**config.mk**
```make
export PLATFORM = asap7
export DESIGN_NAME = dmem_arbiter
export DESIGN_NICKNAME = d
export VERILOG_FILES = /design/src/rtl/dmem_arb_pkg.sv /design/src/rtl/dmem_arb_pick.sv /design/src/rtl/dmem_arbiter.sv
export SDC_FILE = /design/constraint.sdc
export NUM_CORES = 1
export LEC_CHECK = 0
export ABC_AREA = 1
export ABC_CLOCK_PERIOD_IN_PS = 300
export BUFFER_PORTS_ARGS = -buffer_cell BUFx4_ASAP7_75t_R
export CORE_ASPECT_RATIO = 0.75
export CORE_MARGIN = 1
export CORE_UTILIZATION = 53
export CORNER = TC
export CTS_CLUSTER_SIZE = 40
export DETAILED_ROUTE_END_ITERATION = 8
export PLACE_DENSITY = 0.93
export SLEW_MARGIN = 0
export SYNTH_ARGS = -nofsm -noshare
export SYNTH_HDL_FRONTEND = slang
export SYNTH_HIERARCHICAL = 1
export SYNTH_MINIMUM_KEEP_SIZE = 0
export SYNTH_SLANG_ARGS = --single-unit
```
**constraint.sdc**
```tcl
# times in ps, capacitances in fF
create_clock -name clk -period 300 [get_ports clk]
set_input_delay 30 -clock clk [delete_from_list [all_inputs] [get_ports clk]]
set_output_delay 30 -clock clk [all_outputs]
set_load 5 [all_outputs]
```
**src/rtl/dmem_arb_pkg.sv**
```systemverilog
// -----------------------------------------------------------------------------
// dmem_arb_pkg
// Shared types and defaults for the data-memory arbiter.
//   state_e   : arbiter FSM states (IDLE, ACCESS, RWAIT)
//   req_id_e  : requester identity (REQ_CORE, REQ_LDR)
//   ADDR_W_DEF / DATA_W_DEF : default word-address and data widths
// -----------------------------------------------------------------------------
package dmem_arb_pkg;

   localparam int ADDR_W_DEF = 10;
   localparam int DATA_W_DEF = 32;

   typedef enum logic [1:0] {
      IDLE   = 2'd0,
      ACCESS = 2'd1,
      RWAIT  = 2'd2
   } state_e;

   typedef enum logic {
      REQ_CORE = 1'b0,
      REQ_LDR  = 1'b1
   } req_id_e;

endpackage

```
**src/rtl/dmem_arb_pick.sv**
```systemverilog
// -----------------------------------------------------------------------------
// dmem_arb_pick
// Purely combinational winner selection between the core and loader.
//   core_req_i   : core request
//   ldr_req_i    : loader request
//   last_grant_i : requester granted most recently (decides ties)
//   winner_o     : selected requester (only meaningful when a req is high)
// A single requester always wins; on a tie the requester that was not granted
// last wins. Holding last_grant_i at REQ_LDR turns this into fixed core
// priority.
// -----------------------------------------------------------------------------
module dmem_arb_pick
   import dmem_arb_pkg::*;
(
   input  logic    core_req_i,
   input  logic    ldr_req_i,
   input  req_id_e last_grant_i,
   output req_id_e winner_o
);

   always_comb begin
      winner_o = REQ_CORE;
      if (core_req_i && ldr_req_i) begin
         winner_o = (last_grant_i == REQ_CORE) ? REQ_LDR : REQ_CORE;
      end else if (ldr_req_i) begin
         winner_o = REQ_LDR;
      end
   end

endmodule

```
**src/rtl/dmem_arbiter.sv**
```systemverilog
// -----------------------------------------------------------------------------
// dmem_arbiter
// Two-requester arbiter (core, loader/IO) in front of a single-port BRAM with
// one cycle of read latency.
//   clk, rst_n                : clock, synchronous active-low reset
//   core_req/we/addr/wdata    : core request, held until core_ack
//   core_ack                  : one-cycle pulse, core access issued
//   core_rvalid / core_rdata  : read return pulse / held read data
//   ldr_*                     : same set for the loader requester
//   wea, d_addr, wdata        : BRAM write enable, address, write data
//   rdata                     : BRAM read data (one cycle after address)
//   busy                      : high whenever the FSM is not IDLE
// Handshake: a requester raises req with we/addr/wdata and holds them until it
// sees ack high; the request is registered at grant, so changes while pending
// are taken at the grant edge and changes after the grant are ignored.
// Read data comes back as a single rvalid pulse two cycles after ack.
// Build option: define DMEM_ARB_RR_EN for round-robin tie breaking; without
// it the core always wins a tie.
// -----------------------------------------------------------------------------
module dmem_arbiter
   import dmem_arb_pkg::*;
#(
   parameter int ADDR_W = ADDR_W_DEF,
   parameter int DATA_W = DATA_W_DEF
) (
   input  logic              clk,
   input  logic              rst_n,
   input  logic              core_req,
   input  logic              core_we,
   input  logic [ADDR_W-1:0] core_addr,
   input  logic [DATA_W-1:0] core_wdata,
   output logic              core_ack,
   output logic              core_rvalid,
   output logic [DATA_W-1:0] core_rdata,
   input  logic              ldr_req,
   input  logic              ldr_we,
   input  logic [ADDR_W-1:0] ldr_addr,
   input  logic [DATA_W-1:0] ldr_wdata,
   output logic              ldr_ack,
   output logic              ldr_rvalid,
   output logic [DATA_W-1:0] ldr_rdata,
   output logic              wea,
   output logic [ADDR_W-1:0] d_addr,
   output logic [DATA_W-1:0] wdata,
   input  logic [DATA_W-1:0] rdata,
   output logic              busy
);

   state_e              state_q, state_d;
   req_id_e             winner, win_q, last_grant;
   logic                grant;
   logic                sel_we;
   logic [ADDR_W-1:0]   sel_addr;
   logic [DATA_W-1:0]   sel_wdata;
   logic                we_q;
   logic [ADDR_W-1:0]   addr_q;
   logic [DATA_W-1:0]   wdata_q;
   logic [DATA_W-1:0]   core_rdata_q, ldr_rdata_q;
   logic                core_rvalid_q, ldr_rvalid_q;

   assign grant = (state_q == IDLE) && (core_req || ldr_req);

   dmem_arb_pick u_pick (
      .core_req_i   (core_req),
      .ldr_req_i    (ldr_req),
      .last_grant_i (last_grant),
      .winner_o     (winner)
   );

   always_comb begin
      sel_we    = core_we;
      sel_addr  = core_addr;
      sel_wdata = core_wdata;
      if (winner == REQ_LDR) begin
         sel_we    = ldr_we;
         sel_addr  = ldr_addr;
         sel_wdata = ldr_wdata;
      end
   end

`ifdef DMEM_ARB_RR_EN
   req_id_e last_q;

   // Reset value REQ_LDR lets the core win the first tie.
   always_ff @(posedge clk) begin
      if (!rst_n) begin
         last_q <= REQ_LDR;
      end else if (grant) begin
         last_q <= winner;
      end
   end

   assign last_grant = last_q;
`else
   // Pinned to the loader: the picker then always resolves a tie to the core.
   assign last_grant = REQ_LDR;
`endif

   // ---------------- FSM: state register ----------------
   always_ff @(posedge clk) begin
      if (!rst_n) begin
         state_q <= IDLE;
      end else begin
         state_q <= state_d;
      end
   end

   // ---------------- FSM: next state ----------------
   always_comb begin
      state_d = state_q;
      case (state_q)
         IDLE:    if (core_req || ldr_req) state_d = ACCESS;
         ACCESS:  state_d = we_q ? IDLE : RWAIT;
         RWAIT:   state_d = IDLE;
         default: state_d = IDLE;
      endcase
   end

   // ---------------- FSM: outputs ----------------
   always_comb begin
      core_ack = 1'b0;
      ldr_ack  = 1'b0;
      wea      = 1'b0;
      busy     = (state_q != IDLE);
      if (state_q == ACCESS) begin
         core_ack = (win_q == REQ_CORE);
         ldr_ack  = (win_q == REQ_LDR);
         wea      = we_q;
      end
   end

   // ---------------- request capture and read return ----------------
   // addr_q/wdata_q drive the BRAM directly: loaded only at grant, so they
   // are valid throughout ACCESS and hold their value everywhere else.
   always_ff @(posedge clk) begin
      if (!rst_n) begin
         win_q         <= REQ_CORE;
         we_q          <= 1'b0;
         addr_q        <= '0;
         wdata_q       <= '0;
         core_rdata_q  <= '0;
         ldr_rdata_q   <= '0;
         core_rvalid_q <= 1'b0;
         ldr_rvalid_q  <= 1'b0;
      end else begin
         core_rvalid_q <= 1'b0;
         ldr_rvalid_q  <= 1'b0;
         if (grant) begin
            win_q   <= winner;
            we_q    <= sel_we;
            addr_q  <= sel_addr;
            wdata_q <= sel_wdata;
         end
         if (state_q == RWAIT) begin
            if (win_q == REQ_CORE) begin
               core_rdata_q  <= rdata;
               core_rvalid_q <= 1'b1;
            end else begin
               ldr_rdata_q  <= rdata;
               ldr_rvalid_q <= 1'b1;
            end
         end
      end
   end

   assign d_addr      = addr_q;
   assign wdata       = wdata_q;
   assign core_rdata  = core_rdata_q;
   assign ldr_rdata   = ldr_rdata_q;
   assign core_rvalid = core_rvalid_q;
   assign ldr_rvalid  = ldr_rvalid_q;

endmodule
```
### Word-level counts from Yosys, hierarchy flattened

Cells that the tools add are included.

* equality and inequality tests: 3
* reductions and logical operators: 8
* bitwise operators: 1
* mux-type cells: 13

Operators by type and width (count)
* $mux W32: 1
* $mux W10: 1
* $mux W1: 8
* $reduce_and A2 Y1: 3
* $mux W2: 2
* $pmux W2 S2: 1
* $eq A2 B1 Y1 const B: 1
* $eq A2 B2 Y1 const B: 1
* $logic_and A1 B1 Y1: 2
* $logic_not A2 Y1: 1
* $ne A2 B1 Y1 const B: 1
* $reduce_bool A2 Y1: 1
* $logic_or A1 B1 Y1: 1
* $not A1 Y1: 1

* output and inout port bits: 112
* logic and storage cells: 34
* input port bits: 122
* register bits: 112

### Depth between registers and ports, before layout

Gate-level depths: netlist of the first run.

* word-level depth: 3
* mapped depth: 8
* gate-level depth less buffers: 6

### Hierarchy

The synthesis of the first run kept the hierarchy.

By module, submodules not included
* dmem_arbiter: seq. area each 32.659 sq um, times used 1, area each 93.035 sq um, cells an instance 752
* dmem_arb_pick: seq. area each 0.000 sq um, times used 1, area each 0.175 sq um, cells an instance 2

### Worst setup path after synthesis of the first run

No wires, ideal clock.

* path kind: register -> register
* from: register state_q[1]
* to: register addr_q[5] (netlist: d_addr[5])
* clock period less this slack: 231.4 ps
* arrival time: 210.8 ps
* data required time: 279.4 ps
* buffers on the path: 1
* library setup time: 20.6 ps
* path slack: 68.6 ps
* cell stages (with the launch flop): 7
* cell sequence: DFFHQNx1 > NAND2x2 > INVx2 > NAND2x2 > BUFx6f > NOR2x1 > NOR2x1

* word-level cells in the longest chain between the ends: 2

Ends and longest elaborated chain
* start, declared: line dmem_arbiter.sv:49 `state_e state_q, state_d;`
* start signal, assigned: line dmem_arbiter.sv:104 `state_q <= state_d;`
* $logic_not A2 Y1: line dmem_arbiter.sv:61 `assign grant = (state_q == IDLE) && (core_req || ldr_req);`
* $logic_and A1 B1 Y1: line dmem_arbiter.sv:61
* end signal, assigned: line dmem_arbiter.sv:151 `addr_q <= sel_addr;`
* end, declared: line dmem_arbiter.sv:56 `logic [ADDR_W-1:0] addr_q;`

Every way passes these cells.
A chain may end at the register's enable or synchronous reset.

### Worst setup path after layout of the first run

* from: register win_q
* to: output port core_ack

* word-level cells in the longest chain between the ends: 2

Ends and longest elaborated chain
* start, declared: line dmem_arbiter.sv:50 `req_id_e winner, win_q, last_grant;`
* start signal, assigned: line dmem_arbiter.sv:149 `win_q <= winner;`
* $not A1 Y1
* $mux W1: line dmem_arbiter.sv:125 `if (state_q == ACCESS) begin`
* end, declared: line dmem_arbiter.sv:32 `output logic core_ack,`

Every way passes these cells.

==> summary.md, run 1 <==
| Metric | Value |
|---|---|
| Data arrival, critical path | 249 ps |
| Post-route clock period utilization | 92.9% |
| DPL Wire Length | 1480 µm |
| Die outline height | 13.5 µm |
| Length of the first detailed-routing pass in iterations | 4 |
| Total nets after synthesis | 876 |
| Setup Total Neg Slack | 0 ps |
| Worst hold margin | 5.22 ps |
| DRC | 0 |
| Total of buffers placed on input and output ports | 233 |
| Placeable core region | 173 µm² |
| Worst hold path type | in -> reg |
| Gate count of the mapped netlist | 754 |
| DP Area | 117 µm² |
| GRT Resource Usage Total | 10.1% |
| Power density over the cells | 9080 mW/mm² |
| RSZ-0062 raised after global routing | no |
| Total power | 1.10 mW |
| Hold Path Sink | wdata[5] |
| Capture point of the worst reg-to-reg path | core_rdata[16] |
| Clock sink count | 112 |
| Max-slew headroom | 45.2% |
| Number of rows in the core area | 42 |
| Clock tree from TritonCTS | done |
| Max Cap Violations | 0 |
| Clock latency at the later pin of the worst-skew pair | 66 ps |
| Highest-count cells in the layout ignoring fill and taps | 242 x BUFx4_ASAP7_75t_R, 154 x INVx1_ASAP7_75t_R, 151 x OAI21x1_ASAP7_75t_R |
| Initial cell density of the core | 53.8% |
| Fin nets | 1117 |
| Peak Freq | 3.59 GHz |
| Launching element type of the critical path | register |
| Global route total overflow | 0 |
| Leakage power summed over all cells | 113 nW |
| Global-route wire length before repair | 3070 µm |
| Post-synthesis instance area | 93.2 µm² |
| Hold path startpoint | core_wdata[5] |
| Antenna Violating Nets Remaining | 0 |
| Via count of the first global-routing pass | 6476 |
| Max Clock Skew | 3.42 ps |
| M3 WL | 866 µm |
| Sum of M4 wire segment lengths after detailed routing | 292 µm |
| Detailed Route WL | 1910 µm |
| Sequential element share of the synthesized area | 35.0% |
| Top fanout value on the critical path | 66 |
| Depth of the most critical reg-to-reg path | 5 |
| Crit end category | output port |
| Pin slew with the least headroom to its limit | 175 ps |
| Reg clk slew, reported paths | 31 ps |
| Average wire per cell in the routed design | 1.76 µm |
| Via density per instance | 6.30 |
| Synthesis-to-layout area growth | 30.5% |
| Length of routed wiring on M2 | 650 µm |
| Status | complete, no violations |
| Yosys reg bits | 112 |
| H-tree level count | 3 |
| Distinct cell type count after synthesis | 18 |
| Most common cell after layout, fill and taps aside | BUFx4_ASAP7_75t_R |
| Top-level I/O count | 234 |
| Fraction of layout cells with a size suffix above 1 | 31.5% |
| Max Transition Viols Final | 0 |
| FILL cells | 830 |
| Number of buffers inserted by post-CTS setup repair | 0 |
| Tmin final | 279 ps |
| Vias | 6826 |
| Buffer cell driving the clock tree root | BUFx4_ASAP7_75t_R |
| Reg2Reg Launch Point | state_q[0] |
| Warnings from Yosys | 33 |
| Hold Path Cell Cnt | 5 |
| Maximum number of pins on one net before global-route repair | 67 |
| Non-Filler Cell Area, Final | 122 µm² |
| Final Hold Viols | 0 |
| Number of buffers inserted during clock tree synthesis | 9 |
| Max IR drop VDD | 4.22 mV |
| Number of antenna cells inserted | 0 |
| R2R setup slack | 44 ps |
| Die Span X | 17.3 µm |
| Syn Area/Cell | 0.124 µm² |
| Maximum count of clock buffers along a single path | 2 |
| Final setup violation count | 0 |
| Area of the die | 233 µm² |
| Setup Crit Path Kind | reg -> out |
| Initial detailed-routing violation count | 180 |
| Worst endpoint required time | 270 ps |
| Weighted congestion at the end of routability-driven global placement | 0.560 |
[report_power, final]
part	internal, mW	switching, mW	leakage, nW
clock network	0.121	0.145	2.67
registers	0.477	0.00882	25.0
logic	0.137	0.216	85.4
[cell families after synthesis]
| family | Yosys count | synth area share (%) |
|---|---|---|
| AOI/OAI and AO/OA | 217 | 27.2 |
| buffers and inverters | 217 | 13.1 |
| and+or+nand+nor | 207 | 24.7 |
| DFF | 112 | 35.0 |
| other | 1 | 0.0469 |
[worst max path at each step]
stage / startpoint / to / depth (start not counted)
2_1_floorplan: state_q[1] / d_addr[5] / 6
3_3_place_gp: state_q[1] / ldr_rdata[29] / 5
3_5_place_dp: state_q[1] / wdata[8] / 6
4_1_cts: win_q / core_ack / 3
5_1_grt: win_q / core_ack / 3
6_report: win_q / core_ack / 3
[flip-flops by register name, summed over array words and instances, names as in the netlist]
name         cells
core_rdata      32
core_rvalid      1
d_addr          10
ldr_rdata       32
ldr_rvalid       1
state_q          2
wdata           32
we_q             1
win_q            1
[worst max-delay path, cell delays in order (launching register included)]
cell,delay (ps)
DFFHQNx3_ASAP7_75t_R,82
BUFx12f_ASAP7_75t_R,33
AND3x1_ASAP7_75t_R,30
BUFx4_ASAP7_75t_R,31
[cells in the mapped netlist (all sizes together)]
cell      n  share of area, %
TIEHI     1             0.047
AND2      1             0.094
INV     159               7.5
AND3      5              0.47
NOR2     89               8.4
OAI21   151                19
AOI21    66               8.3
AND4      1              0.11
DFFHQN  112                35
BUF      58               5.5
NAND2    47               4.6
NAND3    64                11
[timing repair]
action,4_1_cts,5_1_grt
hold buffers,33,0
endpoints found under the setup margin,1,0
endpoints found under the hold margin,72,0
gates resized for setup,1,0
[area by class of cell]
type                    instances  area (µm²)  share of cell area, %
multi-input cells             424        48.3                   39.7
clock buffers                  14        1.87                   1.53
flip-flops and latches        112        32.7                   26.9
clock inverters                 2       0.190                  0.156
well taps                      84        2.45                   2.01
tie cells                       1      0.0437                 0.0360
repair buffers                288        29.0                   23.8
inverters                     159        7.06                   5.80
[per-layer routing]
metal / part of all wire (%) / global-route usage (%)
M5: 5.2 / 3.01
M7: 0 / 0
M2: 34 / 21.7
M6: 0 / 0
M4: 15 / 6.75
M3: 45 / 18.6
[through the flow]
| step | std cells | util, % | worst slack (ps) |
|---|---|---|---|
| after floorplan | 754 | - | 68.6 |
| after global placement | 1035 | 67.6 | 56.3 |
| after detailed placement | 1035 | 67.6 | 51.1 |
| after CTS | 1084 | 70.2 | 6.47 |
| after global routing | 1084 | 70.2 | 3.30 |
| final | 1084 | 70.2 | 21.2 |
(Power assumes the default switching activity.)
==> run 2, diff against run 1 <==
- CORE_UTILIZATION: 53 -> 47
- PLACE_DENSITY: 0.93 -> 0.85
==> run 2 against run 1 <==
  * Clock skew increased by 0.97 ps
  * Highest routed layer unchanged
  * Critical path type unchanged
  * Wire length grew 3.7%
  * Final cell count about the same
==> summary.md, run 2 (synthesized netlist as in run 1, its figures left out) <==
| Metric | Value |
|---|---|
| Vias | 6865 (+0.57%) |
| Source of the critical timing path | win_q |
| Tmin final | 291 ps (+12.1 ps) |
| H-tree level count | 3 (unchanged) |
| Net Switching | 0.380 mW (+3.0%) |
| DRC | 0 (unchanged) |
| Most common cell after layout, fill and taps aside | BUFx4_ASAP7_75t_R |
| Antenna Violating Nets Remaining | 0 (unchanged) |
| Max stage delay on crit path | 92 ps (+10 ps) |
| Leakage power summed over all cells | 114 nW (+1.1%) |
| Via count of the first global-routing pass | 6417 (-0.91%) |
| Synthesis-to-layout area growth | 31.0% |
| Clk network pwr share | 24.0% (about the same) |
| Global-route wire length before repair | 3140 µm (+2.3%) |
| Top fanout value on the critical path | 14 (-79%) |
| R2R setup slack | 25 ps (-19 ps) |
| Top-level I/O count | 234 (unchanged) |
| Buffer cell driving the clock tree root | BUFx4_ASAP7_75t_R |
| Number of buffers inserted by post-CTS setup repair | 0 (unchanged) |
| Initial detailed-routing violation count | 149 (-17%) |
| Setup Total Neg Slack | 0 ps (unchanged) |
| Average wire per cell in the routed design | 1.82 µm (+3.6%) |
| Reg2Reg Launch Point | state_q[0] |
| Placeable core region | 192 µm² (+11%) |
| Worst endpoint required time | 270 ps (about the same) |
| Cell family with the largest share of critical-path delay | flip-flops |
| Status | complete, no violations |
| Area of the die | 259 µm² (+11%) |
| GRT Resource Usage Total | 9.28% (-0.86 points) |
| Maximum number of pins on one net before global-route repair | 67 (unchanged) |
| Reg clk slew, reported paths | 32 ps (about the same) |
| Worst hold margin | 4.50 ps (-0.727 ps) |
| Fraction of layout cells with a size suffix above 1 | 31.3% (-0.21 points) |
| Global route total overflow | 0 (unchanged) |
| Length of the first detailed-routing pass in iterations | 2 (-2) |
| Setup Crit Path Kind | reg -> out |
| Hold path startpoint | ldr_wdata[11] |
| M3 WL | 853 µm (-1.5%) |
| Max-slew headroom | 41.2% (-4.0 points) |
| Highest-count cells in the layout ignoring fill and taps | 241 x BUFx4_ASAP7_75t_R, 154 x INVx1_ASAP7_75t_R, 151 x OAI21x1_ASAP7_75t_R |
| Total of buffers placed on input and output ports | 233 (unchanged) |
| Max IR drop VDD | 3.68 mV (-13%) |
| Clock latency at the later pin of the worst-skew pair | 68 ps (+2 ps) |
| Cell-by-cell trace of the critical path | INVx4, AND3x1, BUFx4 |
| Number of rows in the core area | 44 (+4.8%) |
| Number of antenna cells inserted | 0 (unchanged) |
| RSZ-0062 raised after global routing | no |
| Maximum count of clock buffers along a single path | 2 (unchanged) |
| Power density over the cells | 9100 mW/mm² (+0.17%) |
| Standard cell with the maximum stage delay on the critical path | DFFHQNx3_ASAP7_75t_R |
| Fin nets | 1114 (-0.27%) |
| Combinational share of power | 32.2% (+0.2 points) |
| Crit end category | output port |
| Worst hold path type | in -> reg |
| Sequential fraction of design power | 43.8% (-0.2 points) |
| Total placed cells including tap cells | 1035 (unchanged) |
| DPL Wire Length | 1490 µm (+0.73%) |
| Via density per instance | 6.33 (+0.48%) |
| Detailed Route WL | 1980 µm (+3.7%) |
| Clock sink count | 112 (unchanged) |
| Final setup violation count | 0 (unchanged) |
| Initial cell density of the core | 48.4% (-5.4 points) |
| Die outline height | 14.2 µm (+5.3%) |
| Length of routed wiring on M2 | 753 µm (+16%) |
| Max Clock Skew | 4.39 ps (+0.968 ps) |
| Number of buffers inserted during clock tree synthesis | 9 (unchanged) |
| Launching element type of the critical path | register |
| Sum of M4 wire segment lengths after detailed routing | 264 µm (-9.6%) |
| Switching Share | 34.2% (+0.78 points) |
| Max Cap Violations | 0 (unchanged) |
| Max Transition Viols Final | 0 (unchanged) |
| Final non-filler cell total | 1085 (+0.092%) |
| Data arrival, critical path | 261 ps (+12 ps) |
| Final Hold Viols | 0 (unchanged) |
| Pin slew with the least headroom to its limit | 188 ps (+12.9 ps) |
| Int Power | 0.731 mW (-0.59%) |
| Peak Freq | 3.44 GHz (-4.2%) |
| Post-route clock period utilization | 97.0% (+4.0 points) |
| Die Span X | 18.3 µm (+5.5%) |
| Total power | 1.11 mW (+0.60%) |
| Clock tree from TritonCTS | done |
| Number of buffer and inverter stages on the critical path | 2 (unchanged) |
| Weighted congestion at the end of routability-driven global placement | 0.542 (-3.2%) |
## run 2: layer usage
metal  global-route usage (%)  part of all wire, %
M3                       16.1                   43
M6                          0                    0
M4                       5.70                   13
M2                       20.9                   38
M7                          0                    0
M5                       3.00                  5.4
## run 2: worst paths after layout
kind	cells past startpoint	end
setup reg to reg	5	ldr_rdata[28]
setup / recovery	3	ldr_ack
hold / removal	5	wdata[11]
hold reg to reg	1	state_q[1]
## run 2: worst register-to-register path, stage by stage, from the launching register on
cell	delay (ps)
DFFHQNx1_ASAP7_75t_R	77
INVx2_ASAP7_75t_R	25
NOR2x1_ASAP7_75t_R	20
BUFx10_ASAP7_75t_R	42
NAND3x1_ASAP7_75t_R	92
AOI21x1_ASAP7_75t_R	15
## run 2: power groups by stage
stage	logic (mW)	clock network, mW	registers (mW)
2_1_floorplan	0.242	0	0.504
3_3_place_gp	0.347	0	0.505
3_5_place_dp	0.349	0	0.505
4_1_cts	0.357	0.270	0.486
5_1_grt	0.374	0.282	0.487
6_report	0.358	0.267	0.486
## run 2: stage by stage
stage                     cell area [µm²]  setup WS (ps)  util [%]
final                                 122           9.04      63.5
after global routing                  122          0.366      63.5
after CTS                             122           2.46      63.2
after detailed placement              117           43.3      60.8
after global placement                117           46.2      60.8
after floorplan                      93.2           68.6         -
## run 2: cell type report
| cell class | instances | area [µm²] |
|---|---|---|
| clock buffer | 13 | 1.71 |
| clock inverter | 3 | 0.350 |
| fill | 920 | 70.3 |
| inverter | 159 | 7.07 |
| multi-input combinational | 424 | 48.3 |
| sequential | 112 | 32.7 |
| tap | 88 | 2.57 |
| tie | 1 | 0.0437 |
| timing repair buffer | 285 | 29.4 |
## run 2: repair_timing
action                                 4_1_cts  5_1_grt
gates cloned                                 0        1
pin swaps                                    0        1
setup endpoints to repair                    1        1
hold buffers                                32        1
resized for setup                            3        4
endpoints found under the hold margin       64        1
==> run 3, diff against run 2 <==
- ABC_AREA: 1 -> unset
- PLACE_DENSITY: 0.85 -> 0.87
==> run 3 against run 2 <==
  * Synthesized area decreased by 18%
  * Maximum frequency rose by 2.4%
  * Sequential cell count stayed put
  * Critical path depth is 1 higher
  * Final cell count is 18% lower
  * Wire length down 5.9%
  * Register-to-register slack got worse by 5 ps
  * Power is 6.6% lower
  * Non-clock buffer count shrank 36
  * Final area shrank 17%
  * Combinational power fell by 16%
  * Global-route usage rose by 0.99 points
  * Critical path type unchanged
  * Critical endpoint unchanged
==> summary.md, run 3 <==
| Metric | Value |
|---|---|
| Leakage power summed over all cells | 97.6 nW (-15%) |
| Clock latency at the later pin of the worst-skew pair | 67 ps (about the same) |
| DP Area | 99.3 µm² (-15%) |
| Cell type contributing the most total cell area after synthesis | DFFHQNx1_ASAP7_75t_R |
| Post-synthesis instance area | 76.3 µm² (-18%) |
| Portion of synthesized cell area occupied by the leading cell type | 42.8% (+7.7 points) |
| Global-route wire length before repair | 2880 µm (-8.4%) |
| Initial detailed-routing violation count | 158 (+6.0%) |
| Buffer cell driving the clock tree root | BUFx4_ASAP7_75t_R |
| Average wire per cell in the routed design | 2.10 µm (+15%) |
| Worst hold path type | in -> reg |
| Die outline height | 13.0 µm (-8.2%) |
| Via count of the first global-routing pass | 5780 (-9.9%) |
| Initial cell density of the core | 48.1% (-0.31 points) |
| Launching element type of the critical path | register |
| Weighted congestion at the end of routability-driven global placement | 0.561 (+3.5%) |
| Fraction of layout cells with a size suffix above 1 | 47.4% (+16 points) |
| Most common library cells after synthesis | 156 x INVx1_ASAP7_75t_R, 112 x DFFHQNx1_ASAP7_75t_R, 109 x OA211x2_ASAP7_75t_R |
| Post-route clock period utilization | 94.7% (-2.3 points) |
| Setup Crit Path Kind | reg -> out |
| Non-Filler Cell Area, Final | 101 µm² (-17%) |
| Total nets after synthesis | 725 (-17%) |
| Global route total overflow | 0 (unchanged) |
| Cells taking the most area after synthesis | DFFHQNx1_ASAP7_75t_R 43%, OA211x2_ASAP7_75t_R 17%, AOI211x1_ASAP7_75t_R 9.9% |
| Worst hold margin | 5.78 ps (+1.29 ps) |
| Sequential element share of the synthesized area | 42.8% (+7.7 points) |
| DPL Wire Length | 1360 µm (-8.8%) |
| Max-slew headroom | 56.4% (+15 points) |
| Power density over the cells | 10300 mW/mm² (+13%) |
| Vias | 6178 (-10%) |
| Detailed Route WL | 1860 µm (-5.9%) |
| Total of buffers placed on input and output ports | 233 (unchanged) |
| DRC | 0 (unchanged) |
| Gate count of the mapped netlist | 603 (-20%) |
| Pin slew with the least headroom to its limit | 139 ps (-48.9 ps) |
| Via density per instance | 6.96 (+10%) |
| Post-cts hold buffer count | 0 (-100%) |
| Max Clock Skew | 4.22 ps (-0.168 ps) |
| Yosys reg bits | 112 (unchanged) |
| Tmin final | 284 ps (-6.96 ps) |
| Crit end category | output port |
| Highest-count cells in the layout ignoring fill and taps | 242 x BUFx4_ASAP7_75t_R, 155 x INVx1_ASAP7_75t_R, 111 x DFFHQNx1_ASAP7_75t_R |
| Status | complete, no violations |
| Number of antenna cells inserted | 0 (unchanged) |
| Clock sink count | 112 (unchanged) |
| Share of async-settable or async-resettable flops after synthesis | 0% (unchanged) |
| Die Span X | 16.7 µm (-8.5%) |
| Reg clk slew, reported paths | 31 ps (about the same) |
| Maximum count of clock buffers along a single path | 2 (unchanged) |
| H-tree level count | 3 (unchanged) |
| Layout Utilization | 63.7% (+0.22 points) |
| Count leader, synth | INVx1_ASAP7_75t_R |
| Main flop type after synthesis | DFFHQNx1_ASAP7_75t_R |
| Data arrival, critical path | 254 ps (-7 ps) |
| Clock tree from TritonCTS | done |
| Final setup violation count | 0 (unchanged) |
| GRT Resource Usage Total | 10.3% (+0.99 points) |
| Most common cell after layout, fill and taps aside | BUFx4_ASAP7_75t_R |
| Top-level I/O count | 234 (unchanged) |
| Antenna Violating Nets Remaining | 0 (unchanged) |
| Worst endpoint required time | 270 ps (about the same) |
| Setup Total Neg Slack | 0 ps (unchanged) |
| Peak Freq | 3.52 GHz (+2.4%) |
| Number of buffers inserted during clock tree synthesis | 9 (unchanged) |
| Max Transition Viols Final | 0 (unchanged) |
| Top fanout value on the critical path | 14 (unchanged) |
| Max Cap Violations | 0 (unchanged) |
| Warnings from Yosys | 33 (unchanged) |
| Number of rows in the core area | 40 (-9.1%) |
| Distinct cell type count after synthesis | 18 (unchanged) |
| Placeable core region | 159 µm² (-18%) |
| Fin nets | 926 (-17%) |
| Synthesis-to-layout area growth | 32.3% |
| Maximum number of pins on one net before global-route repair | 73 (+9.0%) |
| Syn Area/Cell | 0.127 µm² (+2.4%) |
| Length of the first detailed-routing pass in iterations | 4 (+2) |
| Final Hold Viols | 0 (unchanged) |
| Area of the die | 218 µm² (-16%) |
| Max IR drop VDD | 3.78 mV (+2.7%) |
| RSZ-0062 raised after global routing | no |
-- run 3: path summary, 6_finish.rpt --
check                startpoint  slack, ps        end  cells past startpoint
setup / recovery     state_q[0]         16    ldr_ack                      4
hold / removal    core_wdata[1]          6   wdata[1]                      4
setup reg to reg     state_q[0]         20  wdata[16]                      4
hold reg to reg       wdata[21]         58  wdata[21]                      1
-- run 3: logic make-up (layout without fill, tap and decap cells) --
| family | Yosys count | after routing | synth area share (%) |
|---|---|---|---|
| other | 1 | 1 | 0.0573 |
| buffers and inverters | 218 | 423 | 15.6 |
| and+or+nand+nor | 118 | 118 | 14.8 |
| AOI/OAI and AO/OA | 154 | 154 | 26.8 |
| DFF | 112 | 112 | 42.8 |
-- run 3: cell type report --
cell class,count,area (µm²)
fill,821,57.6
sequential,112,32.7
multi-input combinational,272,31.7
timing repair buffer,249,25.6
inverter,159,7.01
tap,80,2.33
clock buffer,14,1.55
clock inverter,1,0.102
tie,1,0.0437
-- run 3: metrics by stage --
step           std cells  worst slack (ps)  power, mW
6_report             888              16.0       1.04
5_1_grt              888              4.96       1.06
4_1_cts              888              14.1       1.04
3_5_place_dp         872              34.4      0.823
3_3_place_gp         872              37.8      0.821
2_1_floorplan        603              78.2      0.718
-- run 3: critical path: stages (launching register included) --
cell	delay, ps
DFFHQNx1_ASAP7_75t_R	61
INVx2_ASAP7_75t_R	28
BUFx3_ASAP7_75t_R	37
AND3x1_ASAP7_75t_R	28
BUFx4_ASAP7_75t_R	30
-- run 3: metal layers --
metal,up-vias,wire [µm],GRT usage [%]
M7,-,0,0
M6,0,0,0
M5,0,72,2.68
M4,109,349,8.72
M3,455,773,17.6
M2,3180,667,21.9
M1,2434,-,-
-- run 3: where the power goes --
group / switching, mW / internal [mW] / total, mW
Combinational: 0.161 / 0.140 / 0.301
Clock: 0.142 / 0.0920 / 0.234
Sequential: 0.0173 / 0.485 / 0.502
Total: 0.320 / 0.717 / 1.04
-- run 3: what timing repair did --
| item | in CTS | in global routing |
|---|---|---|
| setup buffers | 1 | 0 |
| hold endpoints to repair | 0 | 0 |
| resized for setup | 0 | 0 |
| endpoints found under the setup margin | 2 | 0 |
